**src/rtl/div_pkg.sv**
```systemverilog
// Shared types and helpers for the iterative divider (state encoding,
// signed-overflow dividend pattern, two's-complement negate).
package div_pkg;

  typedef enum logic [2:0] {IDLE, PREP, CALC, FIX, DONE} state_t;

  // Widest operand the helpers support; callers size-cast down to N.
  localparam int unsigned MAX_W = 64;

  // Most-negative dividend; the top N bits give the pattern for width N.
  localparam logic [MAX_W-1:0] SIGNED_OVF_DIVIDEND = {1'b1, {(MAX_W-1){1'b0}}};

  function automatic logic [MAX_W-1:0] neg(input logic [MAX_W-1:0] x);
    return ~x + 1'b1;
  endfunction

endpackage

```
**src/rtl/div_step.sv**
```systemverilog
// One restoring-division iteration: shift in a dividend bit, trial-subtract
// the divisor magnitude and keep the difference only when no borrow occurs.
module div_step #(
  parameter int N = 32
) (
  input  logic [N:0]   i_r,
  input  logic [N-1:0] i_b_abs,
  input  logic         i_bit,
  output logic [N:0]   o_r,
  output logic         o_q_bit
);

  logic [N+1:0] w_r_shift;
  logic [N+1:0] w_trial;
  logic         w_borrow;

  // One extra bit above the N+1-bit remainder turns the sign of the
  // difference into an explicit borrow flag.
  assign w_r_shift = {i_r, i_bit};
  assign w_trial   = w_r_shift - {2'b00, i_b_abs};
  assign w_borrow  = w_trial[N+1];

  assign o_r     = w_borrow ? w_r_shift[N:0] : w_trial[N:0];
  assign o_q_bit = ~w_borrow;

endmodule

```
**src/rtl/div_iter.sv**
```systemverilog
// Iterative restoring divider for DIV/DIVU/REM/REMU, one quotient bit per cycle.
// Optional macro DIV_ITER_EARLY_OUT_EN: divide-by-zero and signed overflow skip CALC.
module div_iter
  import div_pkg::*;
#(
  parameter int N = 32  // 2 <= N <= MAX_W
) (
  input  logic         clk,
  input  logic         rst,
  input  logic         in_valid,
  output logic         in_ready,
  input  logic         op_signed,
  input  logic [N-1:0] a,
  input  logic [N-1:0] b,
  output logic         out_valid,
  input  logic         out_ready,
  output logic [N-1:0] quotient,
  output logic [N-1:0] remainder,
  output logic         busy
);

  localparam int CNT_W = $clog2(N);

  state_t             r_state;
  logic               r_in_ready, r_busy, r_out_valid;
  logic               r_signed, r_q_neg, r_r_neg, r_div_zero, r_ovf;
  logic [N-1:0]       r_a, r_b, r_dvd, r_b_abs, r_q;
  logic [N:0]         r_rem;
  logic [CNT_W-1:0]   r_cnt;
  logic [N-1:0]       r_quotient, r_remainder;

  logic [N-1:0]       w_a_abs, w_b_abs, w_q_final, w_r_final;
  logic               w_div_zero, w_ovf, w_q_bit;
  logic [N:0]         w_r_next;

  assign w_a_abs    = (r_signed && r_a[N-1]) ? N'(neg(MAX_W'(r_a))) : r_a;
  assign w_b_abs    = (r_signed && r_b[N-1]) ? N'(neg(MAX_W'(r_b))) : r_b;
  assign w_div_zero = (r_b == '0);
  assign w_ovf      = r_signed && (r_a == SIGNED_OVF_DIVIDEND[MAX_W-1 -: N]) && (r_b == '1);

  div_step #(.N(N)) u_step (
    .i_r     (r_rem),
    .i_b_abs (r_b_abs),
    .i_bit   (r_dvd[N-1]),
    .o_r     (w_r_next),
    .o_q_bit (w_q_bit)
  );

  // Exceptional cases override the magnitude result; r_a still holds the original dividend.
  assign w_q_final = r_div_zero ? '1 :
                     r_ovf      ? r_a :
                     r_q_neg    ? N'(neg(MAX_W'(r_q))) : r_q;
  assign w_r_final = r_div_zero ? r_a :
                     r_ovf      ? '0 :
                     r_r_neg    ? N'(neg(MAX_W'(r_rem[N-1:0]))) : r_rem[N-1:0];

  // NOTE: all state uses non-blocking assignment so every register samples pre-edge values.
  always_ff @(posedge clk) begin
    if (rst) begin
      r_state     <= IDLE;
      r_in_ready  <= 1'b1;
      r_busy      <= 1'b0;
      r_out_valid <= 1'b0;
      r_signed    <= 1'b0;
      r_q_neg     <= 1'b0;
      r_r_neg     <= 1'b0;
      r_div_zero  <= 1'b0;
      r_ovf       <= 1'b0;
      r_a         <= '0;
      r_b         <= '0;
      r_dvd       <= '0;
      r_b_abs     <= '0;
      r_q         <= '0;
      r_rem       <= '0;
      r_cnt       <= '0;
      r_quotient  <= '0;
      r_remainder <= '0;
    end else begin
      unique case (r_state)
        IDLE: begin
          if (in_valid) begin
            r_a        <= a;
            r_b        <= b;
            r_signed   <= op_signed;
            r_in_ready <= 1'b0;
            r_busy     <= 1'b1;
            r_state    <= PREP;
          end
        end
        PREP: begin
          r_dvd      <= w_a_abs;
          r_b_abs    <= w_b_abs;
          r_q_neg    <= r_signed && (r_a[N-1] ^ r_b[N-1]);
          r_r_neg    <= r_signed && r_a[N-1];
          r_div_zero <= w_div_zero;
          r_ovf      <= w_ovf;
          r_rem      <= '0;
          r_q        <= '0;
          r_cnt      <= CNT_W'(N - 1);
`ifdef DIV_ITER_EARLY_OUT_EN
          r_state    <= (w_div_zero || w_ovf) ? FIX : CALC;
`else
          r_state    <= CALC;
`endif
        end
        CALC: begin
          r_rem <= w_r_next;
          r_q   <= {r_q[N-2:0], w_q_bit};
          r_dvd <= r_dvd << 1;
          r_cnt <= r_cnt - 1'b1;
          if (r_cnt == '0) r_state <= FIX;
        end
        FIX: begin
          r_quotient  <= w_q_final;
          r_remainder <= w_r_final;
          r_out_valid <= 1'b1;
          r_state     <= DONE;
        end
        DONE: begin
          if (out_ready) begin
            r_out_valid <= 1'b0;
            r_in_ready  <= 1'b1;
            r_busy      <= 1'b0;
            r_state     <= IDLE;
          end
        end
        default: begin
          r_out_valid <= 1'b0;
          r_in_ready  <= 1'b1;
          r_busy      <= 1'b0;
          r_state     <= IDLE;
        end
      endcase
    end
  end

  assign in_ready  = r_in_ready;
  assign busy      = r_busy;
  assign out_valid = r_out_valid;
  assign quotient  = r_quotient;
  assign remainder = r_remainder;

endmodule

```
**config.mk**
```make
export PLATFORM = asap7
export DESIGN_NAME = div_iter
export DESIGN_NICKNAME = d
export VERILOG_FILES = /design/src/rtl/div_pkg.sv /design/src/rtl/div_step.sv /design/src/rtl/div_iter.sv
export SDC_FILE = /design/constraint.sdc
export NUM_CORES = 1
export LEC_CHECK = 0
export BUFFER_PORTS_ARGS = -buffer_cell BUFx2_ASAP7_75t_R
export CAP_MARGIN = 20
export CORE_MARGIN = 2.5
export CORE_UTILIZATION = 49
export CORNER = WC
export DETAILED_ROUTE_END_ITERATION = 12
export GPL_TIMING_DRIVEN = 0
export PLACE_DENSITY = 0.67
export SLEW_MARGIN = 10
export SYNTH_ARGS = -nofsm -noshare
export SYNTH_HDL_FRONTEND = slang
export SYNTH_SLANG_ARGS = --single-unit
export TNS_END_PERCENT = 10
```
**constraint.sdc**
```tcl
# times in ps, capacitances in fF
create_clock -name clk -period 721 [get_ports clk]
set_input_delay 72.1 -clock clk [delete_from_list [all_inputs] [get_ports clk]]
set_output_delay 72.1 -clock clk [all_outputs]
set_load 0.5 [all_outputs]
```
==> results.ini, run 1 <==
[timing]
rsz0062_at_grt=false
clock_skew_ps=12.60
hold_viol=0
finalMaxSlewViolations=0
setup_ws_ps=13.93
tightest_slew_ps=149.5
slew_headroom_pct=53.29
fmax_mhz=1414
finalSetupViolCount=0
fin_crit_sh_pct=98.07
setup_tns_ps=0
fin_crit_ps=707.1

[critical_path]
critical_path_required_ps=836
crit_arrival_ps=822
crit_chain=AND5x2, AND4x2, AND3x2, AND2x4, AND5x2, AO21x1, XNOR2x2, AND3x1, OR3x1, OA211x2, BUFx3
start_kind=flop
cp-startpoint=r_rem[4]
crit_end=remainder[25]
critPathKind=flop to flop
critPathMostFrequentCell=AND5x2
reg2reg_depth=11
regToRegEndpoint=remainder[25]
crit_fanout=9
rrSetupSlack_ps=14
cp_slowest_cell=DFFHQNx1
max_stage_delay_ps=109
r2r-start=r_rem[4]
worstSetupEndpointType=flop

[floorplan]
die_w_um=27.90
fp-row-count=84
die-height_um=27.90
start_util_pct=49.59
core_um2=518.1
die_area_um2=778.3
pin_count=136

[grt]
grt_usage_pct=10.28
grt-ovfl-total=0
grt_start_max_net_pins=22
grt_first_pass_wirelength_um=9964
grt_pass1_vias=16700

[yosys]
post_synth_inst_count=2031
synth.largest_area_cell=DFFHQNx1
synth_top_area_share_pct=30.98
syn_nets=2101
ys_seq_area_share_pct=30.98
syn_avg_cell_area_um2=0.1265
synthArstFlopShare_pct=0
synthXorXnorAreaFrac_pct=10.73
syn_area_um2=256.9
yosysWarnings=1
synth_cell_types=49
synth_area_leaders=DFFHQNx1 31%, BUFx2 7.4%, OA211x2 7.1%
synthAdderAreaFrac_pct=0.8966
synth-simple-area-share_pct=19.79
synthFlopType=DFFHQNx1
synth_compound_area_share_pct=26.39
ys_seq_elements=273
synth_comb_area_leader=compound AO/OA/AOI/OAI gates

[detailed_routing]
vias=19440
drt_iter0_drc=525
drt-pass1-iter-count=4
drt_wl_total_um=6901
route.detailed.drc=0
final_antenna_net_count=0
avgViaCountPerCell=8.222
wire_per_inst_um=2.918

[layout]
fin_nets=2257
layout-drive-gt1-share_pct=46.75
fill_cells=2717
layout-area-overhead-vs-synth_pct=8.455
antennaDiodeCount=0

[placed_design]
routabilityCongestion=0.6137
pre_cts_ws_ps=5.398
dp_hpwl_um=5450
portBuffers=134

[clock_network]
cts_sinks=273
cts_root_buf=BUFx8
ctsHoldBuffers=0
clk_latency_ps=129
cts_buffer_depth=3
cts_buffers=18
ctsHtreeMaxLevel=1
clkTransAtPathRegs_ps=23
cts_tree=done

[pwr]
power.density_nw_per_um2=7762
p_leak_nw=4015
ir_drop_mv=4.192

[worst_hold_path]
worstHoldPathType=primary input to flop

[status]
status=completed

[job]
cap_violations=0

layout by cell type, fill, tap and decap left out, types with 31 or more instances in the layout:
| cell | netlist | routed |
|---|---|---|
| AND2x2 | 138 | 138 |
| AND3x1 | 82 | 82 |
| AO21x1 | 148 | 148 |
| AO221x1 | 51 | 51 |
| BUFx2 | 260 | 398 |
| DFFHQNx1 | 273 | 272 |
| INVx1 | 164 | 164 |
| NAND2x1 | 121 | 121 |
| NOR2x1 | 48 | 48 |
| OA211x2 | 156 | 156 |
| OA21x2 | 31 | 31 |
| OAI21x1 | 31 | 31 |
| OAI22x1 | 64 | 64 |
| OR3x1 | 58 | 58 |
| XNOR2x2 | 109 | 109 |
| XOR2x2 | 52 | 52 |
flip-flops by register name, summed over array words and instances (netlist names):
| name | cells |
|---|---|
| r_b_abs | 32 |
| r_q | 32 |
| busy | 1 |
| r_ovf | 1 |
| r_state | 3 |
| r_a | 32 |
| out_valid | 1 |
| r_rem | 33 |
| r_b | 32 |
| r_cnt | 5 |
| r_r_neg | 1 |
| in_ready | 1 |
| remainder | 32 |
| quotient | 32 |
| r_div_zero | 1 |
| r_q_neg | 1 |
| r_signed | 1 |
| r_dvd | 32 |
cell usage after synthesis (15+ instances only):
cell and n:
AND2x2 138, OA21x2 31, AOI21x1 25, AO32x1 16, NAND2x1 121, OA211x2 156
AND4x1 27, AO221x1 51, OR2x2 26, NOR2x1 48, OR3x1 58, XOR2x2 52
AOI211x1 15, BUFx2 260, AO21x1 148, INVx1 164, AND3x1 82, OAI21x1 31
OAI22x1 64, DFFHQNx1 273, XNOR2x2 109, MAJx2 16
logic make-up after synthesis:
group | Yosys count
AND/OR/NAND/NOR | 547
XOR/XNOR | 171
adder cells (fa/ha/maj) | 17
flip-flops | 273
buffers and inverters | 448
AO/OA/AOI/OAI | 575
layout make-up:
type	instances	area, um2	share of cell area, %
multi-input combinational	1310	148.5	53.30
sequential	273	79.62	28.57
buffer	284	21.65	7.770
timing repair buffer	136	9.914	3.558
inverter	164	7.173	2.574
clock buffer	26	6.517	2.339
tap	168	4.899	1.758
clock inverter	4	0.3645	0.1308
worst min-delay path by stage:
| stage | startpoint | end | slack, ps | cells after the start |
|---|---|---|---|---|
| detailed placement | quotient[15] | quotient[15] | 86 | 1 |
| CTS | a[16] | r_a[16] | 17 | 3 |
| global route | a[25] | r_a[25] | 13 | 3 |
| global placement | quotient[16] | quotient[16] | 86 | 1 |
| floorplan | quotient[3] | quotient[3] | 82 | 1 |
| finish | a[16] | r_a[16] | 21 | 3 |
report_power, final:
part / switching, W / internal [W]
combinational: 0.000650 / 0.000717
sequential: 0.0000673 / 0.000449
clock: 0.000128 / 0.000148
total: 0.000845 / 0.00131
layer usage:
metal | GRT usage (%) | wire length [um] | up-vias
M7 | 0 | 0 | -
M6 | 0 | 2 | 0
M5 | 2.162 | 221 | 2
M4 | 3.854 | 903 | 158
M3 | 19.27 | 3063 | 1332
M2 | 24.80 | 2709 | 10700
M1 | - | - | 7250
repair_timing:
item / 4_1_cts / 5_1_grt
gates resized for setup: 1 / 1
setup buffers: 0 / 2
endpoints found under the setup margin: 1 / 5
critical path: cells and delay by family (launching register included):
family | cells | cell delay (ps)
flops | 1 | 109
simple gates | 7 | 398
xor+xnor | 1 | 55
buf+inv | 1 | 28
compound gates | 2 | 100
stage by stage:
stage | total power [W] | hold slack [ps] | instance area (um2) | cells | util, %
final | 0.002163 | 21.10 | 278.7 | 2365 | 53.79
after global routing | 0.002222 | 13.50 | 278.7 | 2365 | 53.79
after CTS | 0.002146 | 16.59 | 278.5 | 2363 | 53.76
after detailed placement | 0.001874 | 85.98 | 271.6 | 2333 | 52.43
after global placement | 0.001868 | 86.11 | 271.6 | 2333 | 52.43
after floorplan | 0.001678 | 82.47 | 256.9 | 2031 | -
(Power assumes the default switching activity.)
==> run 2: changes to the inputs <==
--- a/config.mk
+++ b/config.mk
@@ -7,12 +7,14 @@
 export LEC_CHECK = 0
 export BUFFER_PORTS_ARGS = -buffer_cell BUFx2_ASAP7_75t_R
 export CAP_MARGIN = 20
+export CORE_ASPECT_RATIO = 0.8
 export CORE_MARGIN = 2.5
-export CORE_UTILIZATION = 49
+export CORE_UTILIZATION = 45
 export CORNER = WC
 export DETAILED_ROUTE_END_ITERATION = 12
 export GPL_TIMING_DRIVEN = 0
-export PLACE_DENSITY = 0.67
+export PLACE_DENSITY = 0.62
+export SETUP_SLACK_MARGIN = 30.0
 export SLEW_MARGIN = 10
 export SYNTH_ARGS = -nofsm -noshare
 export SYNTH_HDL_FRONTEND = slang
==> run 2 against run 1 <==
  * Non-clock buffer count is 25 higher
  * Wire length grew 6.0%
  * Global-route usage is 0.31 points lower
  * Sequential cell count is the same
  * First-iteration DRC count shrank 0.38%
  * Via count increased by 1.7%
  * Clock skew down 0.70 ps
  * Cell area up 1.3%
  * Sequential power hardly changed
  * Critical path type unchanged
  * Largest power group unchanged
==> results.ini, run 2 (synthesis gave the netlist of run 1 again) <==
[critical_path]
r2r-start=r_rem[3]
crit_buf_inv=2
crit_end=remainder[25]
rrSetupSlack_ps=33
cp_slowest_cell=DFFHQNx1
reg2reg_depth=12
critPathKind=flop to flop
crit_chain=BUFx6f, AND5x2, AND4x2, AND3x2, AND2x4, AND5x2, AO21x1, XNOR2x2, AND3x1, OR3x1, OA211x2, BUFx3
cp-startpoint=r_rem[3]
critical_path_required_ps=842
cp_top_family=simple AND/OR/NAND/NOR gates
crit_cells=12
worstSetupEndpointType=flop
crit_arrival_ps=808
regToRegEndpoint=remainder[25]
critPathMostFrequentCell=AND5x2
start_kind=flop
max_stage_delay_ps=80
crit_fanout=9

[placed_design]
dp_hpwl_um=5799
routabilityCongestion=0.6233
dp.cells=2361
portBuffers=134

[detailed_routing]
route.detailed.drc=0
drt_wl_total_um=7315
drt_iter0_drc=523
avgViaCountPerCell=8.177
wire_per_inst_um=3.024
final_antenna_net_count=0
drt-pass1-iter-count=4
vias=19780

[clock_network]
clk_latency_ps=127
clkTransAtPathRegs_ps=26
ctsHtreeMaxLevel=1
cts_buffer_depth=3
cts_root_buf=BUFx8
cts_sinks=273
cts_tree=done
ctsHoldBuffers=0
cts_buffers=18

[grt]
grt-ovfl-total=0
grt_pass1_vias=16780
grt_usage_pct=9.973
grt_start_max_net_pins=23
grt_first_pass_wirelength_um=10410

[floorplan]
fp-row-count=78
pin_count=136
die_w_um=31.71
start_util_pct=45.73
die_area_um2=836.3
die-height_um=26.37
core_um2=561.8

[layout]
fin_nets=2282
mostFrequentLayoutCells=422 x BUFx2, 269 x DFFHQNx1, 163 x INVx1
regMostFlops=r_rem
antennaDiodeCount=0
final_util_pct=50.24
final_common_cell=BUFx2
instances_no_fill=2419
largest_register_ffs=33
layout-drive-gt1-share_pct=47.64
layout-area-overhead-vs-synth_pct=9.863

[timing]
slew_headroom_pct=46.32
fin_crit_ps=687.5
rsz0062_at_grt=true
hold_viol=0
fmax_mhz=1454
fin_crit_sh_pct=95.36
finalMaxSlewViolations=0
hold-worst-slack_ps=20.39
finalSetupViolCount=0
setup_tns_ps=0
tightest_slew_ps=171.8
clock_skew_ps=11.90

[pwr]
p_leak_nw=4068
ir_drop_mv=4.919
power.density_nw_per_um2=7764

[worst_hold_path]
worstHoldPathType=primary input to flop

[job]
cap_violations=0

[status]
status=completed

[run 2: changes by cell type in the layout (fill, tap and decap cells not counted), moves of 2 or more]
| cell | before | now |
|---|---|---|
| DFFHQNx1 | 272 | 269 |
| BUFx2 | 398 | 422 |
| AND3x4 | 2 | 4 |
| DFFHQNx2 | 1 | 4 |
[run 2: stage by stage]
| stage | area [um2] | total power [W] | setup slack (ps) |
|---|---|---|---|
| 2_1_floorplan | 256.9 | 0.001678 | 63.60 |
| 5_1_grt | 282.3 | 0.002254 | 25.62 |
| 3_3_place_gp | 272.4 | 0.001875 | 0.2937 |
| 4_1_cts | 280.5 | 0.002168 | 27.51 |
| 3_5_place_dp | 272.4 | 0.001882 | 0.4847 |
| 6_report | 282.3 | 0.002192 | 33.45 |
[run 2: worst min-delay path: stages]
cell     delay, ps
BUFx2           24
OA211x2         46
BUFx2           29
[run 2: power by group]
part | switching (W) | internal (W)
logic | 0.000659 | 0.000724
registers | 0.0000653 | 0.000448
clock network | 0.000134 | 0.000156
[run 2: how the worst min path moves through the flow]
stage	startpoint	endpoint	depth (start not counted)
global route	b[14]	r_b[14]	3
detailed placement	quotient[4]	quotient[4]	1
floorplan	quotient[3]	quotient[3]	1
finish	a[20]	r_a[20]	3
CTS	b[14]	r_b[14]	3
global placement	quotient[18]	quotient[18]	1
[run 2: timing repair]
action	4_1_cts	5_1_grt
pin swaps	0	6
gates resized for setup	3	9
cloned	0	0
setup endpoints to repair	39	38
setup buffers	7	20
[run 2: area by class of cell]
class	instances	area (um2)
plain buffers	284	21.71
clock buffers	27	6.823
clock inverters	4	0.6561
fillers	2935	279.5
inverters	164	7.188
multi-input cells	1310	148.7
flip-flops and latches	273	79.67
well taps	196	5.715
repair buffers	161	11.77
[run 2: routing by layer]
metal  global-route usage (%)  vias up  routed length [um]
M7                          0        -                   0
M6                     0.1441        0                  12
M5                      1.954        6                 221
M4                      3.446      139                 958
M3                      17.23     1369                3028
M2                      26.20    10970                3096
M1                          -     7300                   -
